===== src/rtl/serial_add_pkg.sv =====
// serial_add_pkg: state encoding and default operand width for the bit-serial adder
package serial_add_pkg;
  localparam int DEFAULT_WIDTH = 8;
  localparam logic [1:0] ST_IDLE = 2'd0;
  localparam logic [1:0] ST_RUN  = 2'd1;
  localparam logic [1:0] ST_DONE = 2'd2;
endpackage


===== src/rtl/serial_add_ctrl_if.sv =====
// serial_add_ctrl_if: operand request / result handshake bundle
// RES_OVF is present only when OVF_DETECT_EN is defined
interface serial_add_ctrl_if import serial_add_pkg::*; #(parameter int WIDTH = DEFAULT_WIDTH);
  logic START_VALID, START_READY, CIN, RES_VALID, RES_READY, RES_COUT, BUSY;
  logic [WIDTH-1:0] OP_A, OP_B, RES_SUM;
`ifdef OVF_DETECT_EN
  logic RES_OVF;
  modport master (output START_VALID, OP_A, OP_B, CIN, RES_READY,
                  input START_READY, RES_VALID, RES_SUM, RES_COUT, BUSY, RES_OVF);
  modport slave (input START_VALID, OP_A, OP_B, CIN, RES_READY,
                 output START_READY, RES_VALID, RES_SUM, RES_COUT, BUSY, RES_OVF);
`else
  modport master (output START_VALID, OP_A, OP_B, CIN, RES_READY,
                  input START_READY, RES_VALID, RES_SUM, RES_COUT, BUSY);
  modport slave (input START_VALID, OP_A, OP_B, CIN, RES_READY,
                 output START_READY, RES_VALID, RES_SUM, RES_COUT, BUSY);
`endif
endinterface


===== src/rtl/bit_HA.sv =====
// bit_HA: one-bit half adder
module bit_HA (
  input  logic A,
  input  logic B,
  output logic SUM,
  output logic CO
);
  assign SUM = A ^ B;
  assign CO  = A & B;
endmodule


===== src/rtl/serial_fa_cell.sv =====
// serial_fa_cell: combinational full adder built from two half adders
module serial_fa_cell (
  input  logic A,
  input  logic B,
  input  logic CI,
  output logic SUM,
  output logic CO
);
  logic s0, c0, c1;
  bit_HA u_ha0 (.A(A),  .B(B),  .SUM(s0),  .CO(c0));
  bit_HA u_ha1 (.A(s0), .B(CI), .SUM(SUM), .CO(c1));
  assign CO = c0 | c1;
endmodule


===== src/rtl/serial_add_ctrl.sv =====
// serial_add_ctrl: LSB-first bit-serial add scheduler around one shared full-adder cell
// OVF_DETECT_EN adds a latched two's-complement overflow flag on RES_OVF
module serial_add_ctrl import serial_add_pkg::*; #(
  parameter int WIDTH = DEFAULT_WIDTH
) (
  input logic CLK,
  input logic RST,
  serial_add_ctrl_if.slave bus
);
  localparam int CNT_W = $clog2(WIDTH);
  localparam logic [CNT_W-1:0] LAST = CNT_W'(WIDTH - 1);
  logic [1:0] state_q, state_d;
  logic [CNT_W-1:0] idx_q, idx_d;
  logic [WIDTH-1:0] sa_q, sa_d, sb_q, sb_d, ssum_q, ssum_d, sum_q, sum_d;
  logic carry_q, carry_d, cout_q, cout_d, bit_s, bit_c, last;
  serial_fa_cell u_cell (.A(sa_q[0]), .B(sb_q[0]), .CI(carry_q), .SUM(bit_s), .CO(bit_c));
  assign last = state_q == ST_RUN && idx_q == LAST;
  always_comb begin
    state_d = state_q;
    idx_d   = idx_q;
    sa_d    = sa_q;
    sb_d    = sb_q;
    carry_d = carry_q;
    ssum_d  = ssum_q;
    sum_d   = sum_q;
    cout_d  = cout_q;
    case (state_q)
      ST_IDLE: if (bus.START_VALID) begin
        state_d = ST_RUN;
        idx_d   = '0;
        sa_d    = bus.OP_A;
        sb_d    = bus.OP_B;
        carry_d = bus.CIN;
        ssum_d  = '0;
      end
      ST_RUN: begin
        idx_d   = last ? '0 : idx_q + 1'b1;
        sa_d    = sa_q >> 1;
        sb_d    = sb_q >> 1;
        carry_d = bit_c;
        ssum_d  = (ssum_q >> 1) | {bit_s, {(WIDTH-1){1'b0}}};
        state_d = last ? ST_DONE : ST_RUN;
        sum_d   = last ? ssum_d : sum_q;
        cout_d  = last ? bit_c : cout_q;
      end
      ST_DONE: state_d = bus.RES_READY ? ST_IDLE : ST_DONE;
      default: state_d = ST_IDLE;
    endcase
  end
  always_ff @(posedge CLK) begin
    if (RST) begin
      state_q <= ST_IDLE;
      idx_q   <= '0;
      sa_q    <= '0;
      sb_q    <= '0;
      carry_q <= 1'b0;
      ssum_q  <= '0;
      sum_q   <= '0;
      cout_q  <= 1'b0;
    end else begin
      state_q <= state_d;
      idx_q   <= idx_d;
      sa_q    <= sa_d;
      sb_q    <= sb_d;
      carry_q <= carry_d;
      ssum_q  <= ssum_d;
      sum_q   <= sum_d;
      cout_q  <= cout_d;
    end
  end
`ifdef OVF_DETECT_EN
  // carry_q during the last bit is the carry into the MSB
  logic ovf_q, ovf_d;
  assign ovf_d = last ? carry_q ^ bit_c : ovf_q;
  always_ff @(posedge CLK) ovf_q <= RST ? 1'b0 : ovf_d;
  assign bus.RES_OVF = ovf_q;
`endif
  assign bus.START_READY = state_q == ST_IDLE;
  assign bus.RES_VALID   = state_q == ST_DONE;
  assign bus.BUSY        = state_q == ST_RUN || state_q == ST_DONE;
  assign bus.RES_SUM     = sum_q;
  assign bus.RES_COUT    = cout_q;
endmodule

===== src/flat_wrapper.sv =====
// flat-port wrapper written by rule: the top's interface ports become plain ports
module serial_add_ctrl_flat import serial_add_pkg::*;
#(
  parameter int WIDTH = DEFAULT_WIDTH
)
  (CLK, RST, bus_START_VALID, bus_OP_A, bus_OP_B, bus_CIN, bus_RES_READY, bus_START_READY, bus_RES_VALID, bus_RES_SUM, bus_RES_COUT, bus_BUSY);
  serial_add_ctrl_if #(.WIDTH(WIDTH)) bus_i ();
  input logic CLK;
  input logic RST;
  input wire logic [$bits(bus_i.START_VALID)-1:0] bus_START_VALID;
  input wire logic [$bits(bus_i.OP_A)-1:0] bus_OP_A;
  input wire logic [$bits(bus_i.OP_B)-1:0] bus_OP_B;
  input wire logic [$bits(bus_i.CIN)-1:0] bus_CIN;
  input wire logic [$bits(bus_i.RES_READY)-1:0] bus_RES_READY;
  output wire logic [$bits(bus_i.START_READY)-1:0] bus_START_READY;
  output wire logic [$bits(bus_i.RES_VALID)-1:0] bus_RES_VALID;
  output wire logic [$bits(bus_i.RES_SUM)-1:0] bus_RES_SUM;
  output wire logic [$bits(bus_i.RES_COUT)-1:0] bus_RES_COUT;
  output wire logic [$bits(bus_i.BUSY)-1:0] bus_BUSY;
  assign bus_i.START_VALID = bus_START_VALID;
  assign bus_i.OP_A = bus_OP_A;
  assign bus_i.OP_B = bus_OP_B;
  assign bus_i.CIN = bus_CIN;
  assign bus_i.RES_READY = bus_RES_READY;
  assign bus_START_READY = bus_i.START_READY;
  assign bus_RES_VALID = bus_i.RES_VALID;
  assign bus_RES_SUM = bus_i.RES_SUM;
  assign bus_RES_COUT = bus_i.RES_COUT;
  assign bus_BUSY = bus_i.BUSY;
  serial_add_ctrl #(.WIDTH(WIDTH)) u_core (.CLK(CLK), .RST(RST), .bus(bus_i));
endmodule

===== config.mk =====
export PLATFORM = asap7
export DESIGN_NAME = serial_add_ctrl_flat
export DESIGN_NICKNAME = d
export VERILOG_FILES = /design/src/rtl/serial_add_pkg.sv /design/src/rtl/serial_add_ctrl_if.sv /design/src/rtl/bit_HA.sv /design/src/rtl/serial_fa_cell.sv /design/src/rtl/serial_add_ctrl.sv /design/src/flat_wrapper.sv
export SDC_FILE = /design/constraint.sdc
export NUM_CORES = 1
export LEC_CHECK = 0
export BUFFER_PORTS_ARGS = -buffer_cell BUFx2_ASAP7_75t_R
export CAP_MARGIN = 10
export CORE_ASPECT_RATIO = 2
export CORE_MARGIN = 1
export CORE_UTILIZATION = 60
export CORNER = TC
export DETAILED_ROUTE_END_ITERATION = 10
export GPL_TIMING_DRIVEN = 1
export HOLD_SLACK_MARGIN = 3.0
export PLACE_DENSITY = 0.85
export SLEW_MARGIN = 20
export SYNTH_ARGS = -nofsm -noshare
export SYNTH_HDL_FRONTEND = slang
export SYNTH_SLANG_ARGS = --single-unit

===== constraint.sdc =====
# times in ps, capacitances in fF
create_clock -name CLK -period 430 [get_ports CLK]
set_clock_uncertainty 10 [all_clocks]
set_input_delay 64.5 -clock CLK [delete_from_list [all_inputs] [get_ports CLK]]
set_output_delay 64.5 -clock CLK [all_outputs]
set_load 5 [all_outputs]

* Word-level counts from Yosys, hierarchy flattened *
Index checks and enable logic that the tools add are counted.

operators by class
  $add $sub $neg = 1
  multiplexer cells = 15
  bitwise logic cells = 6
  equality and inequality tests = 4
  reduce and logical (&&, ||, !) cells = 6

operators with widths
  kind                 count
  $pmux 8 s2           3
  $mux 8               3
  $or 7x8->8           1
  $mux 2               3
  $mux 3               2
  $pmux 2 s3           1
  $pmux 3 s2           1
  $reduce_and 2->1     2
  $add 3x1->3 const B  1
  $eq 3x3->1 const B   1
  $and 1x1->1          2
  $eq 2x1->1 const B   1
  $eq 2x2->1 const B   1
  $logic_not 2->1      1
  $ne 2x2->1 const B   1
  $pmux 1 s2           1
  $reduce_bool 2->1    1
  $xor 1x1->1          2
  $logic_and 1x1->1    1
  $logic_or 1x1->1     1
  $mux 1               1
  $or 1x1->1           1

storage, ports and cells
  flip-flop bits (word level) = 39
  input port bits = 21
  word-level logic and storage cells = 40
  output and inout bits = 12

* Logic depth before layout (Yosys ltp) *
Gate-level depths: netlist of run 1.

  depth in word-level cells = 4
  gate-level depth with buffers = 7

* Cells and area by module *
From an unflattened synthesis of run 1, not the netlist that was laid out.

second synthesis, totals
  cell total of the unflattened synthesis = 185
  area total of the unflattened synthesis = 26.711 µm²

by module, submodules not included
  module           times used  area each (µm²)  sequential area each (µm²)  cells each
  serial_add_ctrl  1           26.011           11.081                      180
  bit_HA           2           0.262            0.000                       2
  serial_fa_cell   1           0.175            0.000                       1

* Worst setup path before layout of run 1 *
Ideal clock, no wire load.

  path kind = flip-flop to output port
  from = register u_core.state_q[0]
  to = output port bus_BUSY
  path buffers = 3
  cell stages (with the launch flop) = 7
  arrival time = 180.4 ps
  path slack = 175.1 ps
  path through = DFFHQNx1 -> BUFx6f -> INVx2 -> NAND2x1 -> BUFx3 -> BUFx6f -> NAND2x1

on the way
  cells in the longest elaborated chain, start to end = 2
  elaborated cells between the ends (all ways) = 3
  those cells by class = 2 x eq/ne; 1 x reduce/logical

RTL lines
  what                                             RTL line               text
  from (decl)                                      serial_add_ctrl.sv:12  logic [1:0] state_q, state_d;
  from (signal assigned)                           serial_add_ctrl.sv:61  state_q <= state_d;
  $eq 2x1->1 / $eq 2x2->1 (equally long branches)  serial_add_ctrl.sv:80  assign bus.BUSY = state_q == ST_RUN || state_q == ST_DONE;
  $logic_or 1x1->1 (*)                             serial_add_ctrl.sv:80
  to (decl)                                        flat_wrapper.sv:19     output wire logic [$bits(bus_i.BUSY)-1:0] bus_BUSY;

Every way passes the cells marked *; elsewhere a longest branch is shown, timed or not.

* Worst setup path after layout of run 1 *
  from = register u_core.state_q[1]
  to = output port bus_BUSY

The elaborated chain is that of the path after synthesis.

==> impl_metrics.csv, run 1 <==
group,metric,value,unit
outcome,outcome,"finished, final reports clean",
synthesis,syn-instance-count,181,
placement,gp_congestion,0.516,
power,power_density,6800,nW/um^2
sta,maxSlewHeadroom,0.531,
synthesis,yosysMostFrequentCell,"DFFHQNx1",
global_routing,grt_pass1_vias,1596,
clock_tree,cts_tree,"built",
floorplanning,dieHeight,11.3,um
global_routing,grt_overflow,0,
route,drt_iter0_markers,75,
layout,fin_nets,227,
critical_path,path_class,"flop to output pin",
synthesis,synth_flop_cell,"DFFHQNx1",
floorplanning,num_rows,34,
sta,report.final.slew_viol_count,0,
power,irDropWorstVdd,2920,uV
route,wl_per_cell,1.41,um
synthesis,avgSynthCellArea,0.143,sq um
route,dr.pass1.iters,2,
route,routed-wl-m4,32,um
critical_path,cp_common_cell,"NAND2x1",
clock_tree,cts.sinks,38,
synthesis,synth-seq-cells,38,
min_path,hold_path_depth,3,
synthesis,synth_area_leaders,"DFFHQNx1 (43%), AOI221x1 (12%), NAND2x1 (9.1%)",
route,wl_m2,142,um
layout,fill_cells,229,
clock_tree,cts_htree_levels,2,
critical_path,worst_setup_path_start_kind,"flop",
sta,finalCritPeriodShare,0.809,
sta,setup_tns,0,ps
global_routing,grt_pass1_wl,642,um
synthesis,synth_common_cells,"DFFHQNx1 (38), NAND2x1 (27), OA21x2 (22)",
route,dr_total_vias,1649,
power,power.leakage,23.3,nW
route,wl_m3,194,um
clock_tree,cts_hold_buf,0,
sta,fin_crit,348,ps
clock_tree,clock_path_buffers,2,
sta,fmax,2870,MHz
synthesis,ys_warn_count,1,
sta,hold_viol,0,
min_path,hp-start,"bus_OP_A[4]",
floorplanning,initial_utilization,0.613,
route,drc,0,
layout,final_area,29.6,sq um
floorplanning,dieArea,74.9,sq um
critical_path,critPathLaunch,"u_core.state_q[1]$_SDFFE_PP0P_",
clock_tree,clk_pin_slew_worst_paths,35,ps
layout,post-route-util,0.701,
synthesis,synth_top_area_cell,"DFFHQNx1",
synthesis,ys_seq_area_frac,0.429,
placement,place_area,28.8,sq um
critical_path,slowest_stage,"DFFHQNx1",
critical_path,worst-path-buf-inv,1,
synthesis,async_flop_share,0,
synthesis,synth_nets,203,
critical_path,required,356,ps
clock_tree,cts_made_buffers,5,
sta,hold_slack,25.5,ps
critical_path,cp.depth,3,
clock_tree,cts-resized-gates,0,
synthesis,yosysTopAreaCellShare,0.429,
critical_path,reg2reg_from,"u_core.state_q[1]$_SDFFE_PP0P_",
critical_path,critPathTopFamily,"simple AND/OR/NAND/NOR gates",
route,vias_per_cell,6.02,
clock_tree,ctsRootBufferMaster,"BUFx2",
placement,dp_hpwl,275,um
critical_path,endpoint_kind,"output pin",
clock_tree,clk_latency,53,ps
global_routing,track_usage,0.0676,
floorplanning,ios,33,
floorplanning,die_w,6.64,um
floorplanning,core_area,42.1,sq um
layout,antenna_cells,0,
sta,finalSetupViolCount,0,
critical_path,reg2reg_depth,4,
critical_path,crit_chain,"NAND2x1 > NAND2x1 > BUFx2",
critical_path,worstPathArrival,274,ps
placement,io_buffers,32,
layout,drive_gt1_frac,0.393,
critical_path,crit_path_max_incr_delay,90,ps
power,finalPower,0.000201,W
sta,rsz0062_at_grt,"false",
sta,worst_pin_slew,150,ps
synthesis,syn_area,25.8,sq um
job,cap_violations,0,
route,routed_wl,386,um
global_routing,grt_max_degree,32,
clock_tree,post-cts-setup-buffers,0,
route,ant_nets,0,
critical_path,worstPathMaxFanout,10,
layout,syn2layout_area_growth,14.5,%
min_path,hp-class,"input pin to flop",
synthesis,synth_cell_types,20,
[final cells by class]
type | instances | area, sq um | share of cell area
inverter | 18 | 0.802 | 0.0271
timing repair buffer | 33 | 2.48 | 0.0839
sequential | 38 | 11.1 | 0.375
tap | 68 | 1.98 | 0.0671
multi-input combinational | 109 | 12.5 | 0.423
clock buffer | 8 | 0.714 | 0.0242
[tightest hold or removal path, delay by kind of cell]
kind | cells | cell delay, ps
AOI/OAI and AO/OA | 1 | 14
buffers and inverters | 1 | 15
and+or+nand+nor | 1 | 11
[flip-flops by register name, indices dropped and copies added (netlist names)]
signal               count
u_core.carry_q           1
u_core.ssum_q            7
u_core.state_q           2
u_core.bus.RES_SUM       8
u_core.sb_q              8
u_core.bus.RES_COUT      1
u_core.sa_q              8
u_core.idx_q             3
[worst paths after layout]
path                                  endpoint  slack, ps
setup / recovery                      bus_BUSY         82
hold / removal     u_core.sa_q[4]$_SDFFE_PP0P_         25
setup reg to reg   u_core.sa_q[0]$_SDFFE_PP0P_        137
hold reg to reg   u_core.idx_q[2]$_SDFFE_PP0P_         43
[cells in the final DEF, fill, tap and decap left out, types with 2 or more instances in the layout]
cell type / netlist / routed
AND2x2: 8 / 8
AND3x1: 4 / 4
AOI21x1: 2 / 2
NAND2x1: 27 / 27
INVx1: 17 / 17
OAI22x1: 7 / 7
NOR2x1: 7 / 7
AOI221x1: 15 / 15
BUFx4f: 0 / 3
DFFHQNx1: 38 / 38
OA211x2: 9 / 9
BUFx2: 9 / 37
OA21x2: 22 / 22
OR3x1: 4 / 4
[through the flow]
| step | cells | setup WS [ps] |
|---|---|---|
| after CTS | 274 | 80.8 |
| after global routing | 274 | 71.1 |
| after global placement | 266 | 152 |
| after floorplan | 181 | 175 |
| final | 274 | 82.0 |
| after detailed placement | 266 | 146 |
[logic make-up after synthesis]
kind of cell             after synthesis  synth area share
adder cells (fa/ha/maj)                1           0.00791
AND/OR/NAND/NOR                       51             0.173
buffers and inverters                 34            0.0870
flip-flops                            38             0.429
AO/OA/AOI/OAI                         57             0.303
[report_power, final]
group          internal, W  leakage (nW)  switching (W)
registers         0.000110          8.46     0.00000397
logic            0.0000128          14.1      0.0000164
clock network    0.0000245         0.750      0.0000337
total             0.000147          23.3      0.0000541
[layer usage]
| layer | global-route usage | part of all wire |
|---|---|---|
| M2 | 0.141 | 0.37 |
| M5 | 0.0302 | 0.041 |
| M6 | 0 | 0 |
| M7 | 0 | 0 |
| M3 | 0.131 | 0.50 |
| M4 | 0.0306 | 0.083 |
(Power assumes the default switching activity.)
==> run 2: changes to the inputs <==
--- a/config.mk
+++ b/config.mk
@@ -9,12 +9,12 @@
 export CAP_MARGIN = 10
 export CORE_ASPECT_RATIO = 2
 export CORE_MARGIN = 1
-export CORE_UTILIZATION = 60
+export CORE_UTILIZATION = 51
 export CORNER = TC
 export DETAILED_ROUTE_END_ITERATION = 10
 export GPL_TIMING_DRIVEN = 1
 export HOLD_SLACK_MARGIN = 3.0
-export PLACE_DENSITY = 0.85
+export PLACE_DENSITY = 0.77
 export SLEW_MARGIN = 20
 export SYNTH_ARGS = -nofsm -noshare
 export SYNTH_HDL_FRONTEND = slang
==> constraint.sdc (replaced) <==
# times in ps, capacitances in fF
create_clock -name CLK -period 315 [get_ports CLK]
set_clock_uncertainty 10 [all_clocks]
set_input_delay 47.25 -clock CLK [delete_from_list [all_inputs] [get_ports CLK]]
set_output_delay 47.25 -clock CLK [all_outputs]
set_load 5 [all_outputs]
==> impl_metrics.csv, run 2 (synthesized netlist as in run 1, its figures left out) <==
group,metric,value,unit
clock_tree,clk_latency,52,ps
sta,maxSlewHeadroom,0.638,
critical_path,path_class,"flop to output pin",
route,wl_per_cell,1.43,um
placement,pre_cts_ws,55.4,ps
critical_path,required,258,ps
sta,finalCritPeriodShare,0.949,
clock_tree,cts.sinks,38,
sta,report.final.slew_viol_count,0,
layout,antenna_cells,0,
power,irDropWorstVdd,4110,uV
global_routing,grt_overflow,0,
clock_tree,cts-resized-gates,0,
route,dr_total_vias,1589,
clock_tree,post-cts-setup-buffers,0,
global_routing,grt_max_degree,39,
layout,regArea,11.1,sq um
layout,final_common_cell,"BUFx2",
power,power.leakage,23.8,nW
layout,fin_nets,230,
sta,rsz0062_at_grt,"false",
floorplanning,initial_utilization,0.535,
sta,finalSetupViolCount,0,
job,cap_violations,0,
critical_path,worst_setup_path_start_kind,"flop",
sta,fmax,3350,MHz
floorplanning,num_rows,36,
global_routing,grt_pass1_wl,702,um
clock_tree,cts_made_buffers,5,
placement,io_buffers,32,
floorplanning,die_w,7.03,um
min_path,hp-class,"input pin to flop",
clock_tree,cts_hold_buf,0,
global_routing,track_usage,0.0625,
critical_path,worstPathArrival,242,ps
layout,multi_input_area,12.5,sq um
power,power_density,9330,nW/um^2
sta,hold_viol,0,
placement,dp_hpwl,295,um
sta,fin_crit,299,ps
route,drc,0,
critical_path,endpoint_kind,"output pin",
route,routed_wl,403,um
floorplanning,ios,33,
floorplanning,core_area,48.3,sq um
outcome,outcome,"finished, final reports clean",
layout,fill_cells,278,
layout,final_cell_mix,"BUFx2 (38), DFFHQNx1 (37), NAND2x1 (27)",
sta,worst_slack,16.1,ps
clock_tree,cts_htree_levels,2,
sta,setup_tns,0,ps
floorplanning,dieHeight,12.1,um
global_routing,grt_pass1_vias,1633,
clock_tree,cts_tree,"built",
sta,hold_slack,8.93,ps
clock_tree,ctsRootBufferMaster,"BUFx2",
route,vias_per_cell,5.65,
route,dr.pass1.iters,4,
floorplanning,dieArea,84.8,sq um
clock_tree,clock_path_buffers,2,
layout,syn2layout_area_growth,16.2,%
clock_tree,clk_pin_slew_worst_paths,35,ps
route,drt_iter0_markers,80,
placement,gp_congestion,0.482,
critical_path,worstPathMaxFanout,10,
layout,drive_gt1_frac,0.407,
sta,worst_pin_slew,116,ps
route,ant_nets,0,
run 2: area by class of cell:
cell class | instances | share of cell area
Clock buffer | 8 | 0.0253
Inverter | 18 | 0.0267
Multi-Input combinational cell | 109 | 0.417
Sequential cell | 38 | 0.370
Tap cell | 72 | 0.0700
Timing Repair Buffer | 36 | 0.0914
run 2: path summary, 6_finish.rpt:
check,startpoint,endpoint,slack (ps),cells past startpoint
worst max register to register,u_core.state_q[0]$_SDFFE_PP0P_,u_core.sb_q[1]$_SDFFE_PP0P_,60,5
worst min register to register,u_core.idx_q[2]$_SDFFE_PP0P_,u_core.idx_q[2]$_SDFFE_PP0P_,42,1
worst max-delay path,u_core.state_q[1]$_SDFFE_PP0P_,bus_BUSY,16,4
worst min-delay path,bus_OP_B[6],u_core.sb_q[6]$_SDFFE_PP0P_,9,3
run 2: power by group:
group / switching (W) / internal (W) / total [W]
sequential: 0.00000541 / 0.000150 / 0.000155
clock: 0.0000461 / 0.0000383 / 0.0000844
combinational: 0.0000225 / 0.0000179 / 0.0000404
total: 0.0000740 / 0.000206 / 0.000280
run 2: critical path, cell delays in order (launching register included):
cell,delay (ps)
DFFHQNx2,88
INVx1,31
NAND2x1,22
NAND2x1,18
BUFx2,29
run 2: layer usage:
metal,track usage,vias to the layer above,wire [um]
M7,0,-,0
M6,0,0,0
M5,0.0322,0,22
M4,0.0221,19,25
M3,0.129,63,211
M2,0.121,834,143
M1,-,673,-
run 2: per-stage QoR:
stage / area [sq um] / util / cells / total power, W
after global placement: 29.2 / 0.605 / 273 / 0.000201
after floorplan: 25.8 / - / 181 / 0.000196
after global routing: 30.0 / 0.621 / 281 / 0.000286
final: 30.0 / 0.621 / 281 / 0.000280
after CTS: 30.0 / 0.621 / 281 / 0.000281
after detailed placement: 29.2 / 0.605 / 273 / 0.000202
